### src/rtl/alu_datapath.sv
// Execute-stage datapath slice: operand-B mux, add/sub ALU,
// write-back mux and the Z/C flag register used by jnz.
//
// Ports:
//   clk, reset     rising-edge clock, async active-high reset
//   a              operand A (regfile read port 0)
//   reg_b, imm     operand-B sources (b_sel: 0=reg_b, 1=imm)
//   subtract       0=add, 1=subtract (a + ~b + 1)
//   flags_en       capture zero/cout into flag_z/flag_c
//   wb_sel         0=result 1=imm 2=load_data 3=a
//   load_data      memory load data
//   alu_b          selected operand B
//   result/cout    ALU sum and carry (cout=1: no borrow)
//   zero           result == 0
//   wb_data        regfile write data
//   flag_z/flag_c  registered flags
module alu_datapath #(
    parameter int DATA_BITS = 8
) (
    input  logic                 clk,
    input  logic                 reset,
    input  logic [DATA_BITS-1:0] a,
    input  logic [DATA_BITS-1:0] reg_b,
    input  logic [DATA_BITS-1:0] imm,
    input  logic                 b_sel,
    input  logic                 subtract,
    input  logic                 flags_en,
    input  logic [1:0]           wb_sel,
    input  logic [DATA_BITS-1:0] load_data,
    output logic [DATA_BITS-1:0] alu_b,
    output logic [DATA_BITS-1:0] result,
    output logic                 cout,
    output logic                 zero,
    output logic [DATA_BITS-1:0] wb_data,
    output logic                 flag_z,
    output logic                 flag_c
);

    localparam logic [1:0] WB_ALU = 2'd0;
    localparam logic [1:0] WB_IMM = 2'd1;
    localparam logic [1:0] WB_MEM = 2'd2;
    localparam logic [1:0] WB_RD0 = 2'd3;

    logic [DATA_BITS-1:0] b_mux;
    logic [DATA_BITS-1:0] b_eff;
    logic [DATA_BITS:0]   sum;
    logic [DATA_BITS-1:0] sum_lo;
    logic                 sum_zero;
    logic [DATA_BITS-1:0] wb_mux;

    logic flag_z_d, flag_z_q;
    logic flag_c_d, flag_c_q;

    // Subtract reuses the adder: invert B and
    // feed subtract in as the carry-in.
    always_comb begin
        b_mux = b_sel ? imm : reg_b;
        b_eff = subtract ? ~b_mux : b_mux;
        sum = {1'b0, a}
            + {1'b0, b_eff}
            + {{DATA_BITS{1'b0}}, subtract};
        sum_lo   = sum[DATA_BITS-1:0];
        sum_zero = (sum_lo == '0);
    end

    always_comb begin
        wb_mux = sum_lo;
        unique case (wb_sel)
            WB_ALU:  wb_mux = sum_lo;
            WB_IMM:  wb_mux = imm;
            WB_MEM:  wb_mux = load_data;
            WB_RD0:  wb_mux = a;
            default: wb_mux = sum_lo;
        endcase
    end

    // Outputs read as all-zero while reset is held,
    // so downstream writes see no stale data.
    always_comb begin
        alu_b   = '0;
        result  = '0;
        cout    = 1'b0;
        zero    = 1'b0;
        wb_data = '0;
        if (!reset) begin
            alu_b   = b_mux;
            result  = sum_lo;
            cout    = sum[DATA_BITS];
            zero    = sum_zero;
            wb_data = wb_mux;
        end
    end

    always_comb begin
        flag_z_d = flag_z_q;
        flag_c_d = flag_c_q;
        if (flags_en) begin
            flag_z_d = sum_zero;
            flag_c_d = sum[DATA_BITS];
        end
    end

    always_ff @(posedge clk or posedge reset) begin
        if (reset) begin
            flag_z_q <= 1'b0;
            flag_c_q <= 1'b0;
        end else begin
            flag_z_q <= flag_z_d;
            flag_c_q <= flag_c_d;
        end
    end

    assign flag_z = flag_z_q;
    assign flag_c = flag_c_q;

endmodule

### config.mk
export PLATFORM = ihp-sg13g2
export DESIGN_NAME = alu_datapath
export DESIGN_NICKNAME = d
export VERILOG_FILES = /design/src/rtl/alu_datapath.sv
export SDC_FILE = /design/constraint.sdc
export NUM_CORES = 1
export LEC_CHECK = 0
export BUFFER_PORTS_ARGS = -buffer_cell sg13g2_buf_2
export CORE_ASPECT_RATIO = 1.2
export CORE_MARGIN = 30
export CORE_UTILIZATION = 25
export DETAILED_ROUTE_END_ITERATION = 16
export GPL_TIMING_DRIVEN = 0
export PLACE_DENSITY_LB_ADDON = 0.05
export SLEW_MARGIN = 20
export SYNTH_ARGS = -nofsm -noshare
export SYNTH_HDL_FRONTEND = slang
export SYNTH_SLANG_ARGS = --single-unit
### constraint.sdc
create_clock -name clk -period 5.1 [get_ports clk]
set_input_delay 1.02 -clock clk [delete_from_list [all_inputs] [get_ports clk]]
set_output_delay 1.02 -clock clk [all_outputs]
set_load 0.01 [all_outputs]
## Yosys cells after proc, flatten, opt, wreduce, memory -nomap -nowiden

Cells that the tools add are included.

- Memories kept: 0
- Memory bits (writable): 0
- Output and inout bits: 28
- Flip-flop bits (word level): 2
- ROM bits: 0
- Bits in latches: 0

- Add/sub/neg operators: 2
- Shifts and indexed selects: 0
- Muxes and demuxes: 8
- Div/mod/pow operators: 0
- Order comparisons: 0
- Equal/unequal tests: 3
- $mul: 0
- Reduce and logical (&&, ||, !) cells: 2
- Bitwise logic cells: 1

Operator list:

| operator | count |
|---|---|
| $mux 8 | 5 |
| $pmux 8 s4 | 1 |
| $add 8x8->9 | 1 |
| $add 9x1->9 | 1 |
| $logic_not 8->1 | 1 |
| $not 8->8 | 1 |
| $eq 2x2->1 const B | 2 |
| $eq 2x1->1 const B | 1 |
| $logic_not 2->1 | 1 |
| $mux 1 | 2 |

## Logic depth before layout (Yosys ltp)

Gate-level depths: netlist of run 1.

- Word-level depth: 7
- Gate-level depth with buffers: 11
- Depth with buffers taken out: 9

## Worst setup path after synthesis of run 1

OpenSTA, ideal clock, no wires.

- Path type: input to output
- Start: in b_sel
- End: out wb_data[6]
- Arrival: 2.574 ns
- Buffers on the path: 2
- Slack: 1.506 ns
- Stages on the path: 11
- Path through: buf_16 > mux2_2 > buf_8 > xnor2_1 > and4_1 > nor3_1 > o21ai_1 > a22oi_1 > nor4_1 > mux4_1 > and2_1

- Longest elaborated chain between the ends: 7

RTL lines:

| element | RTL line | text |
|---|---|---|
| from (decl) | 25 | `input logic b_sel,` |
| $mux 8 (*) | 57 | `b_mux = b_sel ? imm : reg_b;` |
| $not 8->8 | 58 | `b_eff = subtract ? ~b_mux : b_mux;` |
| $mux 8 (*) | 58 |  |
| $add 8x8->9 (*) | 60 | `+ {1'b0, b_eff}` |
| $add 9x1->9 (*) | 61 | `+ {{DATA_BITS{1'b0}}, subtract};` |
| $pmux 8 s4 (*) | 68 | `unique case (wb_sel)` |
| $mux 8 (*) | 85 | `if (!reset) begin` |
| to (decl) | 34 | `output logic [DATA_BITS-1:0] wb_data,` |

Mark *: on every way between the ends. The rest lies on a longest branch, timed or not.

## Worst setup path in the final report of run 1

Ends and elaborated chain as after synthesis.

==> flow_summary.ini, run 1 <==
[synthesis]
ys_ff_latch = 2
synth.cells.most_frequent = 23 x nor2_1, 21 x inv_1, 20 x xnor2_1, 16 x o21ai_1, 15 x a21oi_1
synth.mux.area_fraction = 0.198
synth_seq_area_share = 0.0401
synth_xor_xnor_area_share = 0.131
synth.net_count = 249
yosys.area_share.simple = 0.331
syn_inst = 210
synth_top_area_frac = 0.119
netlist-cell-type-count = 34
synth_top_cell_by_area = xnor2_1
mappedNetlistArea_um2 = 2440
yosysMostFrequentCell = nor2_1
postSynthAreaPerCell_um2 = 11.6
synth_compound_area_frac = 0.184
yosysWarningCount = 1
synth_comb_area_leader = simple AND/OR/NAND/NOR gates
netlist_top_cells_area = xnor2_1 12%, mux4_1 11%, mux2_2 8.2%
most_frequently_used_flop_master_after_synthesis = dfrbpq_1

[detailed_routing]
drt_first_iter_violations = 79
postRouteWirelength_um = 8450
drc_errors = 0
drt-metal2-wl_um = 5340
wl_per_cell_um = 29.7
antenna_violating_nets_post_route = 0
dr_total_vias = 1632
dr_wl_metal3_um = 3010
avgViaCountPerCell = 5.75
wl_metal4_um = 97
detailed_routing_iterations_pass_1 = 4

[cts]
post_cts.resized_instances = 0
clock_latency_on_the_worst_skew_pair_ns = 0.15
h-tree-depth = 1
ctsRootBufferMaster = buf_4
clk_transition_reported_paths_ns = 0.02
clk_path_buf_depth = 2
clock_tree_from_tritoncts = done
postCtsSetupRepairBufs = 0
cts.hold.buffers_added = 0
clkSinkCount = 2
cts-buffers-inserted = 3

[setup_path]
critical_path_arrival_ns = 3.43
cell_family_with_most_cp_delay = buffers and inverters
timing.critical_path.slowest_cell_delay_ns = 0.33
setup.worst_path.start = b_sel
worstPathCellList = buf_16 -> buf_1 -> mux2_2 -> buf_8 -> buf_1 -> xnor2_1 -> and4_1 -> nor3_1 -> o21ai_1 -> a22oi_1 -> nor4_1 -> mux4_1 -> and2_1 -> buf_2
timing_worst_setup_path_type = input port to output port
timing.critical_path.from_type = input port
cp-end-kind = output port
critPathRequiredTime_ns = 4.08
cell_seen_most_often_among_critical_path_stages = buf_1
timing.critical_path.fanout_max = 8
reg2reg_from = flag_z$_DFFE_PP0P_
critical_path.n_buffers_inverters = 5
library_cell_contributing_the_largest_single_delay_on_the_critical_path = xnor2_1

[place]
placedCellCount = 281
io_buffers = 61
postPlaceCellArea_um2 = 3070
routability_driven_placement_congestion_ratio = 0.506
hpwlAfterDp_um = 7310
placement.setup.worst_slack_ns = 0.647

[floorplanning]
floorplan.initialDensity = 0.257
rows = 28
dieWidth_um = 150
tap_cells = 0
ios = 67
core_um2 = 9500
fp.dieArea_um2 = 25300
die_height_um = 168

[status]
outcome = completed

[hold_path]
worst_hold_check_path_type = flop to flop
hold_path_startpoint = flag_c$_DFFE_PP0P_

[timing]
finClkSkew_ns = 0
setup_violations = 0
post-route-min-period_ns = 4.45
rsz0062_at_grt = false
hold_viol_final = 0
worst_slew_margin_rel = 0.854
tightest_slew_ns = 0.367
fin_crit_sh = 0.872
final_count_of_pins_violating_max_slew = 0
maxClockFrequency_mhz = 225
finalSetupTns_ns = 0
fin_ws_ns = 0.653
drv_fanout = 0
final.hold.worst_slack_ns = 0.316

[finish]
instances_no_fill = 284
area_delta_synth_final_pct = 27.4
final_cell_area_um2 = 3110
finalNetCount = 325
layout_cell_share_with_drive_strength_beyond_1 = 0.289
final_standard_cell_utilization_of_the_core = 0.328
antenna-diode-count = 0

[global_route]
via_count_of_the_first_global_routing_pass = 1729
grt_pass1_wl_um = 12200
grt.overflow.total = 0
track_usage = 0.0435
number_of_antenna_violations_at_the_first_check_in_global_routing = 0
grt_max_degree = 9

[power]
power.switching_uw = 85.1
share_seq_of_total_power = 0.121
clockPowerShare = 0.134
power_dens_cells_nw_per_um2 = 65.1
p_int_uw = 117
leakagePower_nw = 403
power_uw = 202
power.ir.vdd_worst_mv = 0.544
p_sw_frac = 0.420
power.combinational.fraction = 0.745

[job]
maxCapViolCount = 0
-- layout make-up --
cell class / instances / area [um2]
plain buffers: 12 / 160
clock buffers: 3 / 43.5
fillers: 711 / 6390
inverters: 22 / 122
multi-input cells: 174 / 2060
flip-flops and latches: 2 / 98.0
repair buffers: 71 / 626
-- logic make-up after synthesis --
group           after synthesis
simple gates                 90
compound gates               44
buf+inv                      34
xor+xnor                     22
mux                          18
flops                         2
-- layer usage --
layer,GRT usage,vias up,share of wire
Metal1,-,888,-
Metal2,0.123,732,0.63
Metal3,0.0577,12,0.36
Metal4,0,0,0.011
Metal5,0,-,0
-- cell usage in the layout, fill, tap and decap left out, types with 2 or more instances in the layout --
master	netlist	routed
buf_2	1	62
nor2_1	23	23
inv_1	21	21
xnor2_1	20	20
buf_1	8	18
o21ai_1	16	16
a21oi_1	15	15
nor3_1	14	14
and2_1	14	14
nand2_1	13	13
mux2_2	10	10
mux4_1	7	7
a21o_1	5	5
nand2b_1	5	5
a221oi_1	4	4
nor2b_1	4	4
nand3_1	4	4
a22oi_1	3	3
and4_1	3	3
nor4_1	3	3
buf_4	0	3
buf_8	2	2
xor2_1	2	2
dfrbpq_1	2	2
-- worst paths after layout --
kind / endpoint / slack (ns) / depth (start not counted)
worst max-delay path: wb_data[6] / 0.65 / 14
max in group asynchronous: flag_c$_DFFE_PP0P_ / 3.75 / 3
worst max register to register: flag_z$_DFFE_PP0P_ / 4.63 / 2
worst min register to register: flag_c$_DFFE_PP0P_ / 0.32 / 1
worst min-delay path: flag_c$_DFFE_PP0P_ / 0.32 / 1
min in group asynchronous: flag_z$_DFFE_PP0P_ / 1.33 / 3
-- registers in the layout (all words and copies together) (netlist names) --
signal and cells:
flag_c 1, flag_z 1
-- power groups by stage --
stage / clock, mW / sequential (mW) / combinational [mW]
after floorplan: 0 / 0.0250 / 0.0995
after global placement: 0 / 0.0247 / 0.152
after detailed placement: 0 / 0.0246 / 0.153
after CTS: 0.0273 / 0.0244 / 0.154
after global routing: 0.0292 / 0.0246 / 0.167
final: 0.0272 / 0.0244 / 0.151
(Power assumes the default switching activity.)
==> run 2: changes to the inputs <==
--- a/config.mk
+++ b/config.mk
@@ -6,6 +6,8 @@
 export NUM_CORES = 1
 export LEC_CHECK = 0
 export BUFFER_PORTS_ARGS = -buffer_cell sg13g2_buf_2
+export CELL_PAD_IN_SITES_DETAIL_PLACEMENT = 0
+export CELL_PAD_IN_SITES_GLOBAL_PLACEMENT = 1
 export CORE_ASPECT_RATIO = 1.2
 export CORE_MARGIN = 30
 export CORE_UTILIZATION = 25
==> flow_summary.ini, run 2 (same netlist as run 1, synthesis figures left out) <==
[status]
outcome = completed

[place]
placedCellCount = 281
placement.setup.worst_slack_ns = 0.623
postPlaceCellArea_um2 = 3070
io_buffers = 61
routability_driven_placement_congestion_ratio = 0.503
hpwlAfterDp_um = 7490

[power]
p_sw_frac = 0.423
clockPowerShare = 0.135
power_dens_cells_nw_per_um2 = 65.4
power_uw = 203
power.ir.vdd_worst_mv = 0.525
p_int_uw = 117
share_seq_of_total_power = 0.120
leakagePower_nw = 404
power.combinational.fraction = 0.745
power.switching_uw = 86.0

[setup_path]
rrSetupSlack_ns = 4.64
critical_path_arrival_ns = 3.45
timing_worst_setup_path_type = input port to output port
timing.critical_path.fanout_max = 8
critPathRequiredTime_ns = 4.08
cp-end-kind = output port
timing.critical_path.from_type = input port

[floorplanning]
die_height_um = 168
dieWidth_um = 150
core_um2 = 9500
fp.dieArea_um2 = 25300
ios = 67
rows = 28
tap_cells = 0
floorplan.initialDensity = 0.257

[cts]
postCtsSetupRepairBufs = 0
h-tree-depth = 1
clk_transition_reported_paths_ns = 0.02
ctsRootBufferMaster = buf_4
clkSinkCount = 2
clk_path_buf_depth = 2
cts-buffers-inserted = 3
clock_latency_on_the_worst_skew_pair_ns = 0.15
clock_tree_from_tritoncts = done
post_cts.resized_instances = 0
cts.hold.buffers_added = 0

[timing]
maxClockFrequency_mhz = 224
finClkSkew_ns = 0
finalSetupTns_ns = 0
post-route-min-period_ns = 4.47
setup_violations = 0
tightest_slew_ns = 0.359
final_count_of_pins_violating_max_slew = 0
fin_ws_ns = 0.627
final.hold.worst_slack_ns = 0.318
fin_crit_sh = 0.877
hold_viol_final = 0
rsz0062_at_grt = false
worst_slew_margin_rel = 0.857
drv_fanout = 0

[hold_path]
worst_hold_check_path_type = flop to flop

[finish]
fillCellCount = 703
mostFrequentLayoutCell = buf_2
antenna-diode-count = 0
final_cell_area_um2 = 3110
finalNetCount = 325
mostFrequentLayoutCells = 62 x buf_2, 23 x nor2_1, 21 x inv_1, 20 x xnor2_1, 18 x buf_1
final_standard_cell_utilization_of_the_core = 0.328
area_delta_synth_final_pct = 27.4
instances_no_fill = 284
layout_cell_share_with_drive_strength_beyond_1 = 0.289

[global_route]
grt_max_degree = 9
grt_pass1_wl_um = 12400
track_usage = 0.0450
number_of_antenna_violations_at_the_first_check_in_global_routing = 0
grt.overflow.total = 0
via_count_of_the_first_global_routing_pass = 1701

[detailed_routing]
drc_errors = 0
wl_metal4_um = 63
antenna_violating_nets_post_route = 0
routed.top_layer = Metal4
wl_per_cell_um = 30.1
detailed_routing_iterations_pass_1 = 4
drt-metal2-wl_um = 5520
drt_first_iter_violations = 75
dr_wl_metal3_um = 2960
avgViaCountPerCell = 5.70
dr_total_vias = 1618
postRouteWirelength_um = 8540

[job]
maxCapViolCount = 0
==> run 2: path summary, 6_finish.rpt <==
kind / endpoint / cells past startpoint / start
max in group asynchronous: flag_z$_DFFE_PP0P_ / 3 / reset
setup reg to reg: flag_z$_DFFE_PP0P_ / 2 / flag_z$_DFFE_PP0P_
setup / recovery: wb_data[6] / 14 / b_sel
hold / removal: flag_c$_DFFE_PP0P_ / 1 / flag_c$_DFFE_PP0P_
min in group asynchronous: flag_c$_DFFE_PP0P_ / 3 / reset
hold reg to reg: flag_c$_DFFE_PP0P_ / 1 / flag_c$_DFFE_PP0P_
==> run 2: layout make-up <==
cell class              instances  area, um2  share of cell area
multi-input cells             174       2060               0.663
repair buffers                 71        626               0.201
plain buffers                  12        160              0.0513
inverters                      22        122              0.0391
flip-flops and latches          2       98.0              0.0315
clock buffers                   3       43.5              0.0140
==> run 2: power groups by stage <==
stage	combinational (mW)	clock (mW)	sequential, mW
finish	0.152	0.0274	0.0245
global route	0.168	0.0293	0.0247
CTS	0.154	0.0276	0.0245
detailed placement	0.154	0	0.0246
global placement	0.152	0	0.0246
floorplan	0.0995	0	0.0250
==> run 2: routing by layer <==
layer   vias up  global-route usage
Metal5        -                   0
Metal4        0                   0
Metal3       14              0.0562
Metal2      717               0.131
Metal1      887                   -
==> run 2: worst max-delay path, cell delays in order <==
cell	delay, ns
buf_16	0.05
buf_1	0.23
mux2_2	0.25
buf_8	0.08
buf_1	0.14
xnor2_1	0.33
and4_1	0.27
nor3_1	0.05
o21ai_1	0.29
a22oi_1	0.17
nor4_1	0.19
mux4_1	0.21
and2_1	0.09
buf_2	0.09
==> run 3: changes to the inputs <==
--- a/config.mk
+++ b/config.mk
@@ -9,7 +9,6 @@
 export CELL_PAD_IN_SITES_DETAIL_PLACEMENT = 0
 export CELL_PAD_IN_SITES_GLOBAL_PLACEMENT = 1
 export CORE_ASPECT_RATIO = 1.2
-export CORE_MARGIN = 30
 export CORE_UTILIZATION = 25
 export DETAILED_ROUTE_END_ITERATION = 16
 export GPL_TIMING_DRIVEN = 0
==> flow_summary.ini, run 3 (same netlist as run 1, synthesis figures left out) <==
[cts]
clock_tree_from_tritoncts = done
cts-buffers-inserted = 3
h-tree-depth = 1
post_cts.resized_instances = 0
postCtsSetupRepairBufs = 0
cts.hold.buffers_added = 0
clock_latency_on_the_worst_skew_pair_ns = 0.15
ctsRootBufferMaster = buf_4
clk_transition_reported_paths_ns = 0.02
clk_path_buf_depth = 2
clkSinkCount = 2

[detailed_routing]
wl_per_cell_um = 27.2
antenna_violating_nets_post_route = 0
drt_first_iter_violations = 73
detailed_routing_iterations_pass_1 = 4
postRouteWirelength_um = 7720
avgViaCountPerCell = 5.69
drc_errors = 0
dr_total_vias = 1617

[finish]
mostFrequentLayoutCell = buf_2
fillCellCount = 708
multi_input_comb_area_um2 = 2060
mostFrequentLayoutCells = 62 x buf_2, 23 x nor2_1, 21 x inv_1, 20 x xnor2_1, 18 x buf_1
seqCellArea_um2 = 98.0
finalNetCount = 325
area_delta_synth_final_pct = 27.4
antenna-diode-count = 0
layout_cell_share_with_drive_strength_beyond_1 = 0.289

[global_route]
grt_pass1_wl_um = 11500
grt.overflow.total = 0
via_count_of_the_first_global_routing_pass = 1703
global_route.usage.metal4 = 0
number_of_antenna_violations_at_the_first_check_in_global_routing = 0
track_usage = 0.0580
use_metal3 = 0.0717
grt.metal2_usage = 0.176
grt_max_degree = 9
most_utilized_layer_in_the_global_route_result = Metal2

[timing]
final_count_of_pins_violating_max_slew = 0
drv_fanout = 0
rsz0062_at_grt = false
fin_crit_sh = 0.867
setup_violations = 0
finClkSkew_ns = 0
maxClockFrequency_mhz = 226
tightest_slew_ns = 0.347
post-route-min-period_ns = 4.42
finalSetupTns_ns = 0
worst_slew_margin_rel = 0.862
hold_viol_final = 0

[setup_path]
timing.critical_path.from_type = input port
timing.critical_path.slowest_cell_delay_ns = 0.32
reg2reg_depth = 2
reg2reg_from = flag_z$_DFFE_PP0P_
timing.critical_path.fanout_max = 8
cp-end-kind = output port
timing_worst_setup_path_type = input port to output port
library_cell_contributing_the_largest_single_delay_on_the_critical_path = xnor2_1
critical_path_arrival_ns = 3.40
worstPathCellList = buf_16 -> buf_1 -> mux2_2 -> buf_8 -> buf_1 -> xnor2_1 -> and4_1 -> nor3_1 -> o21ai_1 -> a22oi_1 -> nor4_1 -> mux4_1 -> and2_1 -> buf_2
critical_path.n_buffers_inverters = 5
critPathRequiredTime_ns = 4.08
cell_family_with_most_cp_delay = simple AND/OR/NAND/NOR gates
worstReg2RegEnd = flag_z$_DFFE_PP0P_
setup.worst_path.start = b_sel
cell_seen_most_often_among_critical_path_stages = buf_1
rrSetupSlack_ns = 4.65

[place]
io_buffers = 61
routability_driven_placement_congestion_ratio = 0.464
hpwlAfterDp_um = 6710

[hold_path]
holdPathEnd = flag_c$_DFFE_PP0P_
hold_path_startpoint = flag_c$_DFFE_PP0P_
worst_hold_check_path_type = flop to flop
hold_critical_path_depth = 1

[power]
power.ir.vdd_worst_mv = 0.478
power_dens_cells_nw_per_um2 = 64.5
power_uw = 201
leakagePower_nw = 405

[floorplanning]
die_height_um = 143
rows = 28
ios = 67
core_um2 = 9500
floorplan.initialDensity = 0.257
tap_cells = 0
dieWidth_um = 125
fp.dieArea_um2 = 17900

[status]
outcome = completed

[job]
maxCapViolCount = 0
run 3: cell counts in the layout (fill, tap and decap cells not counted):
No cell type changed its count.
run 3: layout make-up:
| class | instances | share of cell area |
|---|---|---|
| multi-input combinational | 174 | 0.663 |
| timing repair buffer | 71 | 0.201 |
| buffer | 12 | 0.0513 |
| inverter | 22 | 0.0391 |
| sequential | 2 | 0.0315 |
| clock buffer | 3 | 0.0140 |
run 3: worst max path at each step:
| stage | endpoint | slack [ns] | depth (start not counted) |
|---|---|---|---|
| after floorplan | wb_data[6] | 1.51 | 11 |
| after global placement | wb_data[6] | 1.07 | 12 |
| after detailed placement | wb_data[6] | 0.63 | 14 |
| after CTS | wb_data[6] | 0.62 | 14 |
| after global routing | wb_data[6] | 0.44 | 14 |
| final | wb_data[6] | 0.68 | 14 |
run 3: metrics by stage:
step	worst slack, ns	hold WS (ns)	utilization	std cells	area [um2]
2_1_floorplan	1.51	0.325	-	210	2440
3_3_place_gp	1.07	0.308	0.315	271	3000
3_5_place_dp	0.626	0.313	0.323	281	3070
4_1_cts	0.618	0.318	0.328	284	3110
5_1_grt	0.444	0.334	0.328	284	3110
6_report	0.679	0.318	0.328	284	3110
run 3: report_power, final:
group          total, mW  switching, mW  internal [mW]
logic              0.149         0.0775         0.0719
clock network     0.0271        0.00545         0.0212
registers         0.0244       0.000575         0.0239
total              0.201         0.0835          0.117
run 3: metal layers:
metal | share of wire | routed length (um)
Metal2 | 0.62 | 4800
Metal4 | 0.023 | 178
Metal5 | 0 | 0
Metal3 | 0.36 | 2740
